[src/rtl/pp_uart_pkg.sv]
// ============================================================================
// Module   : pp_uart_pkg
// Purpose  : Shared state encoding and framing constants for the UART receiver.
// Revision : 1.0
// ============================================================================
`default_nettype none

package pp_uart_pkg;

    typedef enum logic [2:0] {
        IDLE   = 3'd0,
        START  = 3'd1,
        DATA   = 3'd2,
        PARITY = 3'd3,
        STOP   = 3'd4
    } rx_state_t;

    localparam int OVERSAMPLE = 16;
    localparam int DATA_BITS  = 8;
    localparam int SCNT_W     = $clog2(OVERSAMPLE);
    localparam int BCNT_W     = $clog2(DATA_BITS);

    localparam logic [SCNT_W-1:0] VOTE_A      = SCNT_W'(7);
    localparam logic [SCNT_W-1:0] VOTE_B      = SCNT_W'(8);
    localparam logic [SCNT_W-1:0] VOTE_C      = SCNT_W'(9);
    localparam logic [SCNT_W-1:0] LAST_SAMPLE = SCNT_W'(OVERSAMPLE - 1);
    localparam logic [BCNT_W-1:0] LAST_BIT    = BCNT_W'(DATA_BITS - 1);

    function automatic logic majority3(input logic a, input logic b, input logic c);
        return (a & b) | (a & c) | (b & c);
    endfunction

endpackage

`default_nettype wire

[src/rtl/pp_uart_rx_sampler.sv]
// ============================================================================
// Module   : pp_uart_rx_sampler
// Purpose  : rxd synchroniser, falling-edge detect and 3-sample majority vote.
// Revision : 1.0
// ============================================================================
`default_nettype none

module pp_uart_rx_sampler
    import pp_uart_pkg::*;
#(
    parameter int SYNC_STAGES = 2
) (
    input  logic              clk,
    input  logic              rst,
    input  logic              soft_rst,
    input  logic              baud_tick,
    input  logic [SCNT_W-1:0] scnt,
    input  logic              rxd,
    output logic              fall,
    output logic              vote
);

    logic [SYNC_STAGES-1:0] sync;
    logic                   rxs;
    logic                   rxs_d;
    logic                   samp_a;
    logic                   samp_b;

    assign rxs = sync[SYNC_STAGES-1];

    always_ff @(posedge clk or negedge rst) begin
        if (!rst) begin
            sync   <= '1;
            rxs_d  <= 1'b1;
            samp_a <= 1'b0;
            samp_b <= 1'b0;
        end else if (!soft_rst) begin
            sync   <= '1;
            rxs_d  <= 1'b1;
            samp_a <= 1'b0;
            samp_b <= 1'b0;
        end else begin
            sync  <= {sync[SYNC_STAGES-2:0], rxd};
            rxs_d <= rxs;
            if (baud_tick && scnt == VOTE_A) samp_a <= rxs;
            if (baud_tick && scnt == VOTE_B) samp_b <= rxs;
        end
    end

    // The third sample is the live value, so the vote is ready on the VOTE_C tick.
    assign fall = rxs_d & ~rxs;
    assign vote = majority3(samp_a, samp_b, rxs);

endmodule

`default_nettype wire

[src/rtl/pp_uart_rx.sv]
// ============================================================================
// Module   : pp_uart_rx
// Purpose  : 16x oversampled UART receiver with one-entry holding register.
//            Optional parity selected by PP_UART_RX_PARITY_EN.
// Revision : 1.0
// ============================================================================
`default_nettype none

module pp_uart_rx
    import pp_uart_pkg::*;
#(
    parameter int SYNC_STAGES = 2
) (
    input  logic                 clk,
    input  logic                 rst,
    input  logic                 soft_rst,
    input  logic                 baud_tick,
    input  logic                 rxd,
`ifdef PP_UART_RX_PARITY_EN
    input  logic                 parity_odd,
`endif
    output logic [DATA_BITS-1:0] rx_data,
    output logic                 rx_valid,
    input  logic                 rx_ready,
    input  logic                 err_clr,
    output logic                 frame_err,
    output logic                 parity_err,
    output logic                 overrun_err,
    output logic                 rx_busy
);

    rx_state_t            state;
    logic [SCNT_W-1:0]    scnt;
    logic [BCNT_W-1:0]    bcnt;
    logic [DATA_BITS-1:0] shreg;
    logic                 fall;
    logic                 vote;
    logic                 tick_vote;
    logic                 tick_last;
    logic                 pop;
    logic                 deliver;
    logic                 load;

    pp_uart_rx_sampler #(
        .SYNC_STAGES (SYNC_STAGES)
    ) u_sampler (
        .clk       (clk),
        .rst       (rst),
        .soft_rst  (soft_rst),
        .baud_tick (baud_tick),
        .scnt      (scnt),
        .rxd       (rxd),
        .fall      (fall),
        .vote      (vote)
    );

    assign tick_vote = baud_tick & (scnt == VOTE_C);
    assign tick_last = baud_tick & (scnt == LAST_SAMPLE);
    assign pop       = rx_valid & rx_ready;
    assign deliver   = (state == STOP) & tick_vote;
    assign load      = deliver & (~rx_valid | pop);
    assign rx_busy   = (state != IDLE);

`ifdef PP_UART_RX_PARITY_EN
    logic par_bad;

    always_ff @(posedge clk or negedge rst) begin
        if (!rst) begin
            par_bad    <= 1'b0;
            parity_err <= 1'b0;
        end else if (!soft_rst) begin
            par_bad    <= 1'b0;
            parity_err <= 1'b0;
        end else begin
            if (state == IDLE && fall)
                par_bad <= 1'b0;
            else if (state == PARITY && tick_vote && (vote != (^shreg ^ parity_odd)))
                par_bad <= 1'b1;
            parity_err <= (deliver & par_bad) | (parity_err & ~err_clr);
        end
    end
`else
    assign parity_err = 1'b0;
`endif

    always_ff @(posedge clk or negedge rst) begin
        if (!rst) begin
            state       <= IDLE;
            scnt        <= '0;
            bcnt        <= '0;
            shreg       <= '0;
            rx_data     <= '0;
            rx_valid    <= 1'b0;
            frame_err   <= 1'b0;
            overrun_err <= 1'b0;
        end else if (!soft_rst) begin
            state       <= IDLE;
            scnt        <= '0;
            bcnt        <= '0;
            shreg       <= '0;
            rx_data     <= '0;
            rx_valid    <= 1'b0;
            frame_err   <= 1'b0;
            overrun_err <= 1'b0;
        end else begin
            if (baud_tick && state != IDLE) scnt <= scnt + 1'b1;

            case (state)
                IDLE: begin
                    if (fall) begin
                        state <= START;
                        scnt  <= '0;
                    end
                end
                START: begin
                    if (tick_vote && vote) begin
                        state <= IDLE;
                        scnt  <= '0;
                    end else if (tick_last) begin
                        state <= DATA;
                        scnt  <= '0;
                        bcnt  <= '0;
                    end
                end
                DATA: begin
                    if (tick_vote) shreg <= {vote, shreg[DATA_BITS-1:1]};
                    if (tick_last) begin
                        scnt <= '0;
                        if (bcnt == LAST_BIT) begin
`ifdef PP_UART_RX_PARITY_EN
                            state <= PARITY;
`else
                            state <= STOP;
`endif
                        end else begin
                            bcnt <= bcnt + 1'b1;
                        end
                    end
                end
`ifdef PP_UART_RX_PARITY_EN
                PARITY: begin
                    if (tick_last) begin
                        state <= STOP;
                        scnt  <= '0;
                    end
                end
`endif
                STOP: begin
                    // Leaving at mid-stop-bit lets the next start edge resynchronise.
                    if (tick_vote) begin
                        state <= IDLE;
                        scnt  <= '0;
                    end
                end
                default: begin
                    state <= IDLE;
                    scnt  <= '0;
                end
            endcase

            if (load) rx_data <= shreg;
            rx_valid    <= load | (rx_valid & ~pop);
            frame_err   <= (deliver & ~vote) | (frame_err & ~err_clr);
            overrun_err <= (deliver & rx_valid & ~pop) | (overrun_err & ~err_clr);
        end
    end

endmodule

`default_nettype wire

[config.mk]
export PLATFORM = asap7
export DESIGN_NAME = pp_uart_rx
export DESIGN_NICKNAME = d
export VERILOG_FILES = /design/src/rtl/pp_uart_pkg.sv /design/src/rtl/pp_uart_rx_sampler.sv /design/src/rtl/pp_uart_rx.sv
export SDC_FILE = /design/constraint.sdc
export NUM_CORES = 1
export LEC_CHECK = 0
export BUFFER_PORTS_ARGS = -buffer_cell BUFx2_ASAP7_75t_R
export CORE_UTILIZATION = 44
export CORNER = TC
export CTS_CLUSTER_SIZE = 40
export DETAILED_ROUTE_END_ITERATION = 10
export HOLD_SLACK_MARGIN = 15.0
export PLACE_DENSITY = 0.74
export SYNTH_ARGS = -nofsm -noshare
export SYNTH_HDL_FRONTEND = slang
export SYNTH_HIERARCHICAL = 1
export SYNTH_MINIMUM_KEEP_SIZE = 0
export SYNTH_SLANG_ARGS = --single-unit
[constraint.sdc]
# times in ps, capacitances in fF
create_clock -name clk -period 315 [get_ports clk]
set_input_delay 47.25 -clock clk [delete_from_list [all_inputs] [get_ports clk]]
set_output_delay 47.25 -clock clk [all_outputs]
set_load 5 [all_outputs]
[asap7_excerpts/config.mk]
# From asap7/config.mk (excerpt)
# The design's config.mk overrides what is set with ?=.
export DONT_USE_CELLS          = *x1p*_ASAP7* *xp*_ASAP7*
export DONT_USE_CELLS          += SDF* ICG*
export IO_PLACER_H             ?= M4
export IO_PLACER_V             ?= M5
export MIN_ROUTING_LAYER       ?= M2
export MIN_CLK_ROUTING_LAYER   ?= M4
export MAX_ROUTING_LAYER       ?= M7
[asap7_excerpts/tech.lef]
# From asap7/lef/asap7_tech_1x_201209.lef (excerpt)
LAYER M2
  TYPE ROUTING ;
  DIRECTION HORIZONTAL ;
  WIDTH 0.018 ;
  PITCH 0.045 0.036 ;
END M2
LAYER M3
  TYPE ROUTING ;
  DIRECTION VERTICAL ;
  PITCH 0.036 ;
  WIDTH 0.018 ;
END M3
LAYER M4
  TYPE ROUTING ;
  DIRECTION HORIZONTAL ;
  PITCH 0.048 ;
  WIDTH 0.024 ;
END M4
LAYER M5
  TYPE ROUTING ;
  DIRECTION VERTICAL ;
  PITCH 0.048 ;
  WIDTH 0.024 ;
END M5
LAYER M6
  TYPE ROUTING ;
  DIRECTION HORIZONTAL ;
  PITCH 0.064 ;
  WIDTH 0.032 ;
END M6
LAYER M7
  TYPE ROUTING ;
  DIRECTION VERTICAL ;
  PITCH 0.064 ;
  WIDTH 0.032 ;
  TYPE ROUTING ;
  DIRECTION VERTICAL ;
END M7
# From asap7/lef/asap7sc7p5t_28_R_1x_220121a.lef (excerpt)
SITE asap7sc7p5t
  CLASS CORE ;
  SIZE 0.054 BY 0.270 ;
END asap7sc7p5t
[asap7_excerpts/setRC.tcl]
# From asap7/setRC.tcl (excerpt)
# kohm/um and fF/um, for estimates until the routed wires are extracted.
set_layer_rc -layer M2 -resistance 4.62311E-02 -capacitance 1.84542E-01
set_layer_rc -layer M3 -resistance 3.63251E-02 -capacitance 1.53955E-01
set_layer_rc -layer M4 -resistance 2.03083E-02 -capacitance 1.89434E-01
set_layer_rc -layer M5 -resistance 1.93005E-02 -capacitance 1.71593E-01
set_layer_rc -layer M6 -resistance 1.18619E-02 -capacitance 1.76146E-01
set_layer_rc -layer M7 -resistance 1.25311E-02 -capacitance 1.47030E-01
set_wire_rc -signal -resistance 3.23151E-02 -capacitance 1.73323E-01
set_wire_rc -clock -resistance 5.13971E-02 -capacitance 1.44549E-01
[asap7_excerpts/cells.lib]
/* Parts of the Liberty data used for synthesis and timing (excerpt, values as in the source).
   Cells: for some kinds of gate, the type with the most total area after synthesis of run 1. Some
   cells of the worst setup path after layout of run 1 are included. Some of that path's arcs have
   their delay table, with only the index points near the path's slews and loads. Where several
   tables fit an arc's edges, the slowest sets its delay; tables that set no delay on this path are
   left out. All files have the units and conditions of the first. Everything else is left out. */
/* asap7/lib/NLDM/asap7sc7p5t_AO_RVT_TT_nldm_211120.lib.gz */
library (asap7sc7p5t_AO_RVT_TT_nldm_211120) {
  delay_model : table_lookup;
  capacitive_load_unit (1,ff);
  leakage_power_unit : "1pW";
  time_unit : "1ps";
  voltage_unit : "1V";
  nom_temperature : 25;
  nom_voltage : 0.7;
  operating_conditions (PVT_0P7V_25C) {
    process : 1;
    temperature : 25;
    voltage : 0.7;
  }
  lu_table_template (delay_template_7x7_x1) {
    variable_1 : input_net_transition;
    variable_2 : total_output_net_capacitance;
  }
  cell (AO21x1_ASAP7_75t_R) {
    area : 0.08748;
    pin (Y) {
      direction : output;
      function : "(A1 * A2) + (B)";
      timing () {
        related_pin : "B";
        timing_sense : positive_unate;
        timing_type : combinational;
        when : "(!A1 * A2)";
        cell_fall (delay_template_7x7_x1) {
          index_1 ("5, 10, 20");
          index_2 ("0.72, 1.44, 2.88");
          values ( \
            "20.81, 23.8612, 29.1279", \
            "22.0584, 25.1099, 30.3734", \
            "24.6174, 27.6486, 32.9208" \
          );
        }
      }
    }
    pin (A1) {
      direction : input;
      capacitance : 0.556025;
    }
    pin (A2) {
      direction : input;
      capacitance : 0.57002;
    }
    pin (B) {
      direction : input;
      capacitance : 0.570737;
    }
  }
}
/* asap7/lib/NLDM/asap7sc7p5t_INVBUF_RVT_TT_nldm_220122.lib.gz */
library (asap7sc7p5t_INVBUF_RVT_TT_nldm_211120) {
  lu_table_template (delay_template_7x7_x1) {
    variable_1 : input_net_transition;
    variable_2 : total_output_net_capacitance;
  }
  cell (INVx1_ASAP7_75t_R) {
    area : 0.04374;
    pin (Y) {
      direction : output;
      function : "!A";
      timing () {
        related_pin : "A";
        timing_sense : negative_unate;
        timing_type : combinational;
        cell_rise (delay_template_7x7_x1) {
          index_1 ("5, 10, 20");
          index_2 ("1.44, 2.88");
          values ( \
            "9.84125, 15.5755", \
            "11.6159, 17.3129", \
            "15.2686, 21.1646" \
          );
        }
      }
    }
    pin (A) {
      direction : input;
      capacitance : 0.619928;
    }
  }
}
/* asap7/lib/NLDM/asap7sc7p5t_OA_RVT_TT_nldm_211120.lib.gz */
library (asap7sc7p5t_OA_RVT_TT_nldm_211120) {
  lu_table_template (delay_template_7x7_x1) {
    variable_1 : input_net_transition;
    variable_2 : total_output_net_capacitance;
  }
  cell (OA211x2_ASAP7_75t_R) {
    area : 0.11664;
    leakage_power () {
      value : 158.446;
    }
    pin (Y) {
      direction : output;
      function : "(A1 * B * C) + (A2 * B * C)";
      timing () {
        related_pin : "A1";
        timing_sense : positive_unate;
        timing_type : combinational;
        cell_fall (delay_template_7x7_x1) {
          index_1 ("20, 40, 80");
          index_2 ("1.44, 2.88, 5.76");
          values ( \
            "35.2463, 39.199, 45.577", \
            "40.2139, 44.1153, 50.442", \
            "48.3965, 52.5205, 59.0482" \
          );
        }
      }
      timing () {
        related_pin : "A2";
        timing_sense : positive_unate;
        timing_type : combinational;
        cell_fall (delay_template_7x7_x1) {
          index_1 ("10, 20, 40, 80");
          index_2 ("2.88, 5.76");
          values ( \
            "36.8456, 43.1907", \
            "39.7477, 46.1009", \
            "46.3592, 52.7151", \
            "57.3994, 63.9327" \
          );
        }
      }
    }
    pin (A1) {
      direction : input;
      capacitance : 0.488092;
    }
    pin (A2) {
      direction : input;
      capacitance : 0.516908;
    }
    pin (B) {
      direction : input;
      capacitance : 0.393812;
    }
    pin (C) {
      direction : input;
      capacitance : 0.404454;
    }
  }
}
/* asap7/lib/NLDM/asap7sc7p5t_SEQ_RVT_TT_nldm_220123.lib */
library (asap7sc7p5t_SEQ_RVT_TT_nldm_220123) {
  lu_table_template (delay_template_7x7) {
    variable_1 : input_net_transition;
    variable_2 : total_output_net_capacitance;
  }
  cell (DFFASRHQNx1_ASAP7_75t_R) {
    area : 0.37908;
    leakage_power () {
      value : 288.555;
    }
    pin (QN) {
      direction : output;
      function : "IQN";
      timing () {
        related_pin : "CLK";
        timing_sense : non_unate;
        timing_type : rising_edge;
        cell_fall (delay_template_7x7) {
          index_1 ("20, 40, 80");
          index_2 ("1.44, 2.88");
          values ( \
            "63.2169, 72.3062", \
            "68.8819, 77.9739", \
            "77.1001, 86.1947" \
          );
        }
      }
    }
    pin (CLK) {
      direction : input;
      capacitance : 0.462899;
    }
    pin (D) {
      direction : input;
      capacitance : 0.561679;
    }
    pin (RESETN) {
      direction : input;
      capacitance : 0.73979;
    }
    pin (SETN) {
      direction : input;
      capacitance : 1.07945;
    }
    ff (IQN,IQNN) {
      clear : "!SETN";
      clocked_on : "CLK";
      next_state : "!D";
      preset : "!RESETN";
    }
  }
}
/* asap7/lib/NLDM/asap7sc7p5t_SIMPLE_RVT_TT_nldm_211120.lib.gz */
library (asap7sc7p5t_SIMPLE_RVT_TT_nldm_211120) {
  lu_table_template (delay_template_7x7_x1) {
    variable_1 : input_net_transition;
    variable_2 : total_output_net_capacitance;
  }
  cell (MAJx2_ASAP7_75t_R) {
    area : 0.13122;
    pin (Y) {
      direction : output;
      function : "(A * B) + (A * C) + (B * C)";
      timing () {
        related_pin : "B";
        timing_sense : positive_unate;
        timing_type : combinational;
        when : "(A * !C)";
        cell_fall (delay_template_7x7_x1) {
          index_1 ("10, 20, 40, 80");
          index_2 ("1.44, 2.88");
          values ( \
            "30.0262, 33.5623", \
            "32.8872, 36.4411", \
            "39.22, 42.7396", \
            "49.059, 52.7693" \
          );
        }
      }
    }
    pin (A) {
      direction : input;
      capacitance : 0.597618;
    }
    pin (B) {
      direction : input;
      capacitance : 1.12771;
    }
    pin (C) {
      direction : input;
      capacitance : 0.95901;
    }
  }
  cell (NAND2x1_ASAP7_75t_R) {
    area : 0.08748;
    leakage_power () {
      value : 91.2355;
    }
    pin (Y) {
      direction : output;
      function : "(!A) + (!B)";
    }
    pin (A) {
      direction : input;
      capacitance : 0.990183;
    }
    pin (B) {
      direction : input;
      capacitance : 0.990331;
    }
  }
  cell (OR5x1_ASAP7_75t_R) {
    area : 0.11664;
    pin (Y) {
      direction : output;
      function : "(A) + (B) + (C) + (D) + (E)";
      timing () {
        related_pin : "D";
        timing_sense : positive_unate;
        timing_type : combinational;
        cell_fall (delay_template_7x7_x1) {
          index_1 ("10, 20");
          index_2 ("0.72, 1.44");
          values ( \
            "45.8259, 50.3696", \
            "47.8468, 52.3726" \
          );
        }
      }
    }
    pin (A) {
      direction : input;
      capacitance : 0.516661;
    }
    pin (B) {
      direction : input;
      capacitance : 0.469667;
    }
    pin (C) {
      direction : input;
      capacitance : 0.468006;
    }
    pin (D) {
      direction : input;
      capacitance : 0.468636;
    }
    pin (E) {
      direction : input;
      capacitance : 0.505944;
    }
  }
}
; ---- The excerpt's cells in the synthesized netlist of run 1
[synth_cell_usage]
columns = cell_type, count, area_um2
row1 = DFFASRHQNx1, 34, 12.889
row2 = OA211x2, 20, 2.333
row3 = NAND2x1, 22, 1.925
row4 = INVx1, 38, 1.662
row5 = AO21x1, 7, 0.612
row6 = MAJx2, 2, 0.262
row7 = OR5x1, 2, 0.233
row8 = types not in the excerpt (29), 66, 7.305
row9 = total, 191, 27.221

; ---- Worst setup path after layout of run 1, arc by arc
; Loads are pin plus wire capacitance. Wire resistance can move a delay away from a plain table lookup.
[layout_path_start]
kind = register -> register
launch_clock_arrival_ps = 49.7
[layout_path_arcs]
columns = cell_type, arc, edge_in_out, wire_delay_in_ps, input_slew_ps, load_fF, arc_delay_ps, t_out_ps
row1 = DFFASRHQNx1, CLK to QN, rise to fall, 0.0, 29.7, 2.87, 74.9, 124.5
row2 = MAJx2, B to Y, fall to fall, 0.2, 38.4, 0.63, 36.7, 161.4
row3 = INVx1, A to Y, fall to rise, 0.0, 9.8, 2.54, 15.8, 177.2
row4 = INVx1, A to Y, rise to fall, 0.1, 25.7, 0.55, 10.2, 187.5
row5 = OR5x1, D to Y, fall to fall, 0.0, 10.3, 1.32, 49.6, 237.2
row6 = OA211x2, A2 to Y, fall to fall, 0.1, 21.0, 4.22, 42.7, 280.0
row7 = OA211x2, A1 to Y, fall to fall, 0.6, 26.0, 0.67, 34.6, 315.3
row8 = AO21x1, B to Y, fall to fall, 0.1, 12.8, 0.63, 22.4, 337.7
[layout_capture]
arrival_ps = 337.8
t_required_ps = 363.1
setup_slack_ps = 25.3

==> results.cfg, run 1 <==
[global_route]
grt.total_usage_pct = 5.544
grt_pass1_wl_um = 716
grt_remaining_overflow = 0
grt_pass1_vias = 1678
grt_max_degree = 35

[floorplanning]
core_area_um2 = 59.19
fp.dieArea_um2 = 97.32
die_h_um = 9.865
num_rows = 28
die_x_um = 9.865
start_util_pct = 45.99
ios = 20

[clock_network]
clock_path_buffers = 2
cts-resized-gates = 0
cts_sinks = 34
hold_buffers = 1
insertion_delay_ps = 51
path_clk_slew_ps = 32
numCtsBuffers = 5
cts-root-buf = BUFx2
postCtsSetupBuffers = 0
cts_htree_levels = 2
cts_tree = built

[synth]
synthArstFlopShare_pct = 100.0
synth_top_cell_area_share_pct = 47.35
ys_types = 36
ys_seq_area_share_pct = 47.35
ys_top_cells_by_area = DFFASRHQNx1, OA211x2, NAND2x1
synth_seq_cells = 34
syn_area_um2 = 27.22
yosys.area.top_type = DFFASRHQNx1
synth.avg_cell_area_um2 = 0.1425
synth_warnings = 33
synthCells = 191
synth-main-ff-cell = DFFASRHQNx1

[worst_setup_path]
path_max_fanout = 5
worstPathArrival_ps = 338
worst-endpoint-required_ps = 363
r2r_cells = 7
r2r-start = u_sampler/sync[1]
start_kind = flip-flop
endpoint_kind = flip-flop
r2r_end = state[2]
r2r_slack_ps = 25
critPathKind = flip-flop to flip-flop

[timing]
hold_viol = 0
slew_violations = 0
setup_viol = 0
rsz0062_at_grt = false
clock.fmax_mhz = 3452
worstMarginPinSlew_ps = 156.5
max-slew-margin-rel_pct = 51.10
setup_tns_ps = 0
finalClockSkew_ps = 4.550
min_period_ps = 289.7
fin_crit_sh_pct = 91.97

[routing]
viasPerCell = 6.040
drtPass1Iterations = 3
ant_nets = 0
routed_wl_um = 423
drt_iter0_markers = 44
post-route-drc-count = 0
vias = 1806
wl_per_cell_um = 1.415

[run]
maxCapViolCount = 0

[cells_and_area]
layout_common_cells = INVx1, DFFASRHQNx1, TIEHIx1
syn_to_final_growth_pct = 15.53
layout_commonest_cell = INVx1
final_nets = 249
fin_util_pct = 53.13
antenna_cells = 0
fillers = 347
final_layout_size_suffix_gt1_share_pct = 30.04

[pwr]
p_per_area_nw_per_um2 = 8575
leakage_nw = 22.47
peakVddDrop_mv = 2.500

[worst_hold_path]
hold_class = input port to async pin

[placed_design]
port_buffers = 18
gp_congestion = 0.5165
hpwl_um = 310.2

[status]
outcome = finished, final reports clean
worst max-delay path: stages, from the launching register on:
cell and delay (ps):
DFFASRHQNx1 75, MAJx2 37, INVx1 16, INVx1 10
OR5x1 50, OA211x2 43, OA211x2 35, AO21x1 22
synth_stat cells, types with 3 or more instances:
master / instances
AND2x2: 9
AND3x1: 7
AO21x1: 7
AO22x1: 4
BUFx2: 5
DFFASRHQNx1: 34
INVx1: 38
NAND2x1: 22
OA211x2: 20
OAI21x1: 3
OR3x1: 3
power breakdown:
group	internal [mW]	switching (mW)	leakage (nW)
logic	0.0390	0.0492	16.5
registers	0.0840	0.0123	4.99
clock network	0.0431	0.0420	0.955
sequential cells by signal, summed over array words and instances (netlist names):
signal            cells
shreg                 8
u_sampler/samp_a      1
u_sampler/sync        2
scnt                  4
u_sampler/rxs_d       1
rx_valid              1
bcnt                  3
frame_err             1
state                 3
overrun_err           1
u_sampler/samp_b      1
rx_data               8
cell families (layout without fill, tap and decap cells):
group / Yosys count / in the layout / share of synthesized area [%]
flip-flops: 34 / 34 / 47.35
adder cells (fa/ha/maj): 2 / 2 / 0.9641
AO/OA/AOI/OAI: 44 / 44 / 19.18
XOR/XNOR: 3 / 3 / 1.768
buffers and inverters: 50 / 70 / 11.19
AND/OR/NAND/NOR: 55 / 55 / 19.07
other: 3 / 35 / 0.4821
layer usage:
layer,vias to the layer above,track usage (%),wire [µm]
M6,0,0,0
M3,95,10.52,198
M7,-,0,0
M5,0,2.024,11
M2,999,12.93,169
M4,13,1.736,44
M1,699,-,-
through the flow:
step	total power [mW]	cells	cell area, µm²	hold WS [ps]	setup slack [ps]
6_report	0.2697	299	31.45	13.78	25.29
5_1_grt	0.2780	299	31.45	18.19	17.72
4_1_cts	0.2699	299	31.45	19.64	25.18
3_5_place_dp	0.1865	290	30.56	50.87	27.09
3_3_place_gp	0.1863	290	30.56	48.94	31.45
2_1_floorplan	0.1765	223	28.62	20.58	37.60
worst max-delay path by stage:
stage / from / to / slack, ps / depth (start not counted)
global route: u_sampler/sync[1] / state[2] / 18 / 7
floorplan: u_sampler/sync[1] / state[1] / 38 / 7
finish: u_sampler/sync[1] / state[2] / 25 / 7
detailed placement: u_sampler/sync[1] / state[0] / 27 / 7
CTS: u_sampler/sync[1] / state[2] / 25 / 7
global placement: u_sampler/sync[1] / state[1] / 31 / 7
cell type report:
type	instances	area, µm²	share of cell area, %
flip-flops and latches	34	12.89	40.98
multi-input cells	104	11.15	35.47
inverters	40	1.779	5.656
repair buffers	22	1.648	5.239
well taps	56	1.633	5.192
tie cells	35	1.531	4.868
clock buffers	8	0.8165	2.596
No activity file was read; power rests on OpenSTA's default activity.
==> run 2, diff against run 1 <==
--- a/config.mk
+++ b/config.mk
@@ -5,13 +5,14 @@
 export SDC_FILE = /design/constraint.sdc
 export NUM_CORES = 1
 export LEC_CHECK = 0
-export BUFFER_PORTS_ARGS = -buffer_cell BUFx2_ASAP7_75t_R
+export ABC_AREA = 1
 export CORE_UTILIZATION = 44
 export CORNER = TC
 export CTS_CLUSTER_SIZE = 40
 export DETAILED_ROUTE_END_ITERATION = 10
+export DONT_BUFFER_PORTS = 1
 export HOLD_SLACK_MARGIN = 15.0
-export PLACE_DENSITY = 0.74
+export PLACE_DENSITY = 0.71
 export SYNTH_ARGS = -nofsm -noshare
 export SYNTH_HDL_FRONTEND = slang
 export SYNTH_HIERARCHICAL = 1
==> run 2 against run 1 <==
  * Sequential cell count is the same
  * Cell count is 11% higher
  * Combinational power grew 47%
  * Register-to-register slack better by 6 ps
  * Clock skew is 0.11 ps lower
  * Maximum frequency up 2.0%
  * Cell area increased by 11%
  * Synthesized area is 15% higher
  * Highest routed layer unchanged
==> results.cfg, run 2 <==
[synth]
yosys.area.top_type = DFFASRHQNx1
synth_seq_cells = 34
ys_top_cells_by_area = DFFASRHQNx1, NOR2x1, INVx1
synth.avg_cell_area_um2 = 0.1367
ys_types = 36
synthArstFlopShare_pct = 100.0
synthTopCellsByCount = INVx1, NOR2x1, DFFASRHQNx1, NAND2x1, OAI21x1
synthCells = 229
synth-main-ff-cell = DFFASRHQNx1
syn_area_um2 = 31.30
ys_seq_area_share_pct = 41.17
synth_top_cell_area_share_pct = 41.17
synth_warnings = 33

[placed_design]
port_buffers = 0
gp_congestion = 0.5049
placed_area_um2 = 33.46
hpwl_um = 331.1
post-place-ws_ps = 36.98

[worst_hold_path]
hold_class = input port to async pin

[pwr]
p_per_area_nw_per_um2 = 9234
leakage_nw = 23.78
peakVddDrop_mv = 2.756

[worst_setup_path]
endpoint_kind = flip-flop
critPathKind = flip-flop to flip-flop
start_kind = flip-flop
startpoint = scnt[3]
path_max_fanout = 4
worst-endpoint-required_ps = 353
worstPathArrival_ps = 322
r2r-start = scnt[3]

[cells_and_area]
antenna_cells = 0
fillers = 368
final_layout_size_suffix_gt1_share_pct = 23.62
layout_common_cells = INVx1, NOR2x1, DFFASRHQNx1, TIEHIx1, NAND2x1
design_area_um2 = 35.01
final_nets = 277
largest_registers = rx_data (8), shreg (8), scnt (4)
fin_util_pct = 51.63
syn_to_final_growth_pct = 11.83

[routing]
wl_m2_um = 189
wl_m3_um = 210
post-route-drc-count = 0
wl_per_cell_um = 1.338
ant_nets = 0
viasPerCell = 5.468
drtPass1Iterations = 3
vias = 1810
drt_iter0_markers = 25
wl_m4_um = 29
routed_wl_um = 443

[global_route]
grt_remaining_overflow = 0
grt_max_degree = 35
grt_pass1_wl_um = 775
grt.total_usage_pct = 5.442
grt_pass1_vias = 1772

[clock_network]
insertion_delay_ps = 51
cts-resized-gates = 0
postCtsSetupBuffers = 0
path_clk_slew_ps = 30
cts_sinks = 34
cts_htree_levels = 2
clock_path_buffers = 2
cts_tree = built
hold_buffers = 8
cts-root-buf = BUFx2
numCtsBuffers = 5

[floorplanning]
ios = 20
die_x_um = 10.43
fp.dieArea_um2 = 108.9
core_area_um2 = 67.80
num_rows = 30
start_util_pct = 46.17
die_h_um = 10.43

[timing]
rsz0062_at_grt = false
min_period_ps = 283.9
hold_viol = 0
max-slew-margin-rel_pct = 50.31
worstMarginPinSlew_ps = 159.0
fin_ws_ps = 31.08
fin_crit_sh_pct = 90.13
slew_violations = 0
clock.fmax_mhz = 3522
setup_viol = 0
finalClockSkew_ps = 4.436
hold_slack_ps = 17.26
setup_tns_ps = 0

[status]
outcome = finished, final reports clean

[run]
maxCapViolCount = 0
-- run 2: cell count changes after synthesis, sizes merged, moves of 6 or more --
cell   previous run  this run
OA211            20         0
NAND3             1         7
NOR2              2        40
NOR3              1         8
OAI21             3        13
AO21              7        19
-- run 2: final timing paths --
path | end | slack [ps] | cells past startpoint
worst max-delay path | scnt[1] | 31 | 7
worst min-delay path | rx_data[7] | 17 | 1
worst max register to register | scnt[1] | 31 | 7
worst min register to register | u_sampler/sync[1] | 47 | 1
max in group asynchronous | u_sampler/sync[0] | 221 | 1
min in group clk | u_sampler/sync[1] | 18 | 2
-- run 2: cell families (layout without fill, tap and decap cells) --
group | after synthesis | after routing | share of synthesized area, %
fa+ha+maj | 1 | 1 | 0.4192
flops | 34 | 34 | 41.17
compound gates | 41 | 41 | 14.07
xor+xnor | 1 | 1 | 0.5123
buf+inv | 51 | 61 | 10.25
other cells | 3 | 35 | 0.4192
simple gates | 98 | 98 | 33.16
-- run 2: metal layers --
metal	vias up	share of wire [%]	track usage [%]
M5	0	2.9	1.729
M1	744	-	-
M2	999	43	12.80
M4	16	6.5	1.959
M3	51	47	10.23
M7	-	0	0
M6	0	0	0
-- run 2: worst max-delay path, cell delays in order (launching register included) --
cell and delay [ps]:
DFFASRHQNx1 85, NOR2x1 31, NAND2x1 33, NOR2x1 28, NOR2x1 22, AOI21x1 13
NAND2x1 24, AND3x2 33
-- run 2: metrics by stage --
step | std cells | total power [mW]
floorplan | 261 | 0.2370
global placement | 314 | 0.2311
detailed placement | 314 | 0.2315
CTS | 330 | 0.3260
global route | 331 | 0.3372
finish | 331 | 0.3233
-- run 2: area by class of cell --
class	count	area [µm²]	area share (%)
tie	35	1.531	4.373
clock buffer	8	0.8894	2.541
sequential	34	12.89	36.82
timing repair buffer	10	0.7436	2.124
tap	60	1.750	4.998
inverter	43	2.129	6.081
multi-input combinational	141	15.08	43.07
-- run 2: report_power, final --
group          internal [mW]  switching [mW]
registers             0.0881          0.0159
logic                 0.0411          0.0890
clock network         0.0478          0.0413
total                  0.177           0.146
==> run 3, diff against run 2 <==
--- a/config.mk
+++ b/config.mk
@@ -8,11 +8,13 @@
 export ABC_AREA = 1
 export CORE_UTILIZATION = 44
 export CORNER = TC
+export CTS_CLUSTER_DIAMETER = 15
 export CTS_CLUSTER_SIZE = 40
 export DETAILED_ROUTE_END_ITERATION = 10
 export DONT_BUFFER_PORTS = 1
 export HOLD_SLACK_MARGIN = 15.0
 export PLACE_DENSITY = 0.71
+export REMOVE_ABC_BUFFERS = 1
 export SYNTH_ARGS = -nofsm -noshare
 export SYNTH_HDL_FRONTEND = slang
 export SYNTH_HIERARCHICAL = 1
==> constraint.sdc (replaced) <==
# times in ps, capacitances in fF
create_clock -name clk -period 289 [get_ports clk]
set_input_delay 43.35 -clock clk [delete_from_list [all_inputs] [get_ports clk]]
set_output_delay 43.35 -clock clk [all_outputs]
set_load 5 [all_outputs]
==> run 3 against run 2 <==
  * Setup slack got worse by 14 ps
  * Clock skew increased by 0.44 ps
  * Hold slack got worse by 2.3 ps
==> results.cfg, run 3 (synthesized netlist as in run 2, its figures left out) <==
[status]
outcome = finished, final reports clean

[cells_and_area]
antenna_cells = 0
largest_registers = rx_data (8), shreg (8), scnt (4)
syn_to_final_growth_pct = 13.09
final_layout_size_suffix_gt1_share_pct = 25.00
instances_no_fill = 336
fillers = 374
layout_common_cells = INVx1, NOR2x1, DFFASRHQNx1, TIEHIx1, NAND2x1
design_area_um2 = 35.40
final_nets = 282

[routing]
vias = 1856
drt_iter0_markers = 27
routed_wl_um = 459
ant_nets = 0
viasPerCell = 5.524
post-route-drc-count = 0
drtPass1Iterations = 2
wl_per_cell_um = 1.366

[placed_design]
port_buffers = 0
placed_area_um2 = 33.81
gp_congestion = 0.5128
post-place-cells = 318
hpwl_um = 337.2

[timing]
hold_viol = 0
worstMarginPinSlew_ps = 155.6
finalClockSkew_ps = 4.879
setup_viol = 0
fin_crit_sh_pct = 94.08
slew_violations = 0
max-slew-margin-rel_pct = 51.36
clock.fmax_mhz = 3678
rsz0062_at_grt = false
setup_tns_ps = 0
min_period_ps = 271.9

[worst_setup_path]
critPathKind = flip-flop to output port
worstPathArrival_ps = 229
worst-endpoint-required_ps = 246
crit_slowest_cell = DFFASRHQNx1
crit_family = flip-flops
path_max_fanout = 5
start_kind = flip-flop
cpPeakStageDelay_ps = 85
endpoint_kind = output port
crit_buf_inv = 1
crit_chain = NAND2x2 > OR2x2 > BUFx3

[clock_network]
clock_path_buffers = 2
cts-root-buf = BUFx2
cts-resized-gates = 0
cts_tree = built
insertion_delay_ps = 51
cts_sinks = 34
numCtsBuffers = 5
cts_htree_levels = 2
path_clk_slew_ps = 33

[worst_hold_path]
hold_class = input port to async pin

[global_route]
grt_max_degree = 35
grt_pass1_wl_um = 778
grt_remaining_overflow = 0
grt_pass1_vias = 1732
grt.total_usage_pct = 5.503

[floorplanning]
core_area_um2 = 67.80
ios = 20
fp.dieArea_um2 = 108.9
die_x_um = 10.43
start_util_pct = 46.17
num_rows = 30
die_h_um = 10.43

[pwr]
peakVddDrop_mv = 3.145
p_per_area_nw_per_um2 = 10250
leakage_nw = 24.53

[run]
maxCapViolCount = 0
## run 3: cell types whose count changed in the layout (fill, tap and decap cells not counted), sizes merged
cell and change:
BUF +4, INV +1
## run 3: power by group
group	switching, mW	internal [mW]	total, mW
registers	0.0116	0.0959	0.107
logic	0.107	0.0553	0.162
clock network	0.0480	0.0453	0.0932
## run 3: cell type report
cell class	instances	area [µm²]	share of cell area, %
Clock inverter	1	0.08748	0.2471
Sequential cell	34	12.89	36.41
Tie cell	35	1.531	4.325
Inverter	43	2.129	6.013
Tap cell	60	1.750	4.942
Clock buffer	7	0.7436	2.100
Multi-Input combinational cell	141	15.08	42.59
Timing Repair Buffer	15	1.196	3.377
## run 3: worst register-to-register path, delay by kind of cell, from the launching register on
family                 cells  stage delay, ps
and+or+nand+nor            4              97
DFF                        1              83
AOI/OAI and AO/OA          2              44
buffers and inverters      1              33
## run 3: per-stage QoR
stage	worst slack, ps	total power [mW]	hold WS (ps)	utilization [%]
after floorplan	18.67	0.2402	16.68	-
after global placement	17.60	0.2607	19.60	49.87
after detailed placement	20.08	0.2609	19.66	49.87
after CTS	10.26	0.3606	16.03	51.96
after global routing	7.568	0.3775	16.70	52.22
final	17.11	0.3629	14.97	52.22
## run 3: final timing paths
path / startpoint / to / slack [ps] / cells after the start
max: state[2] / rx_busy / 17 / 3
min: rst / u_sampler/samp_a / 15 / 1
max reg2reg: scnt[1] / rx_data[7] / 17 / 7
min reg2reg: u_sampler/sync[0] / u_sampler/sync[1] / 48 / 1
max in group asynchronous: rst / u_sampler/rxs_d / 205 / 1
min in group clk: soft_rst / state[0] / 19 / 4
## run 3: timing repair
action,CTS,global route
endpoints found under the setup margin,0,1
endpoints found under the hold margin,49,0
setup buffers,0,2
hold buffers,8,0
## run 3: metal layers
| layer | vias to the layer above | wire length, µm | track usage, % |
|---|---|---|---|
| M4 | 13 | 26 | 2.033 |
| M3 | 51 | 224 | 10.45 |
| M1 | 754 | - | - |
| M6 | 0 | 0 | 0 |
| M7 | - | 0 | 0 |
| M5 | 0 | 10 | 1.576 |
| M2 | 1038 | 197 | 12.89 |
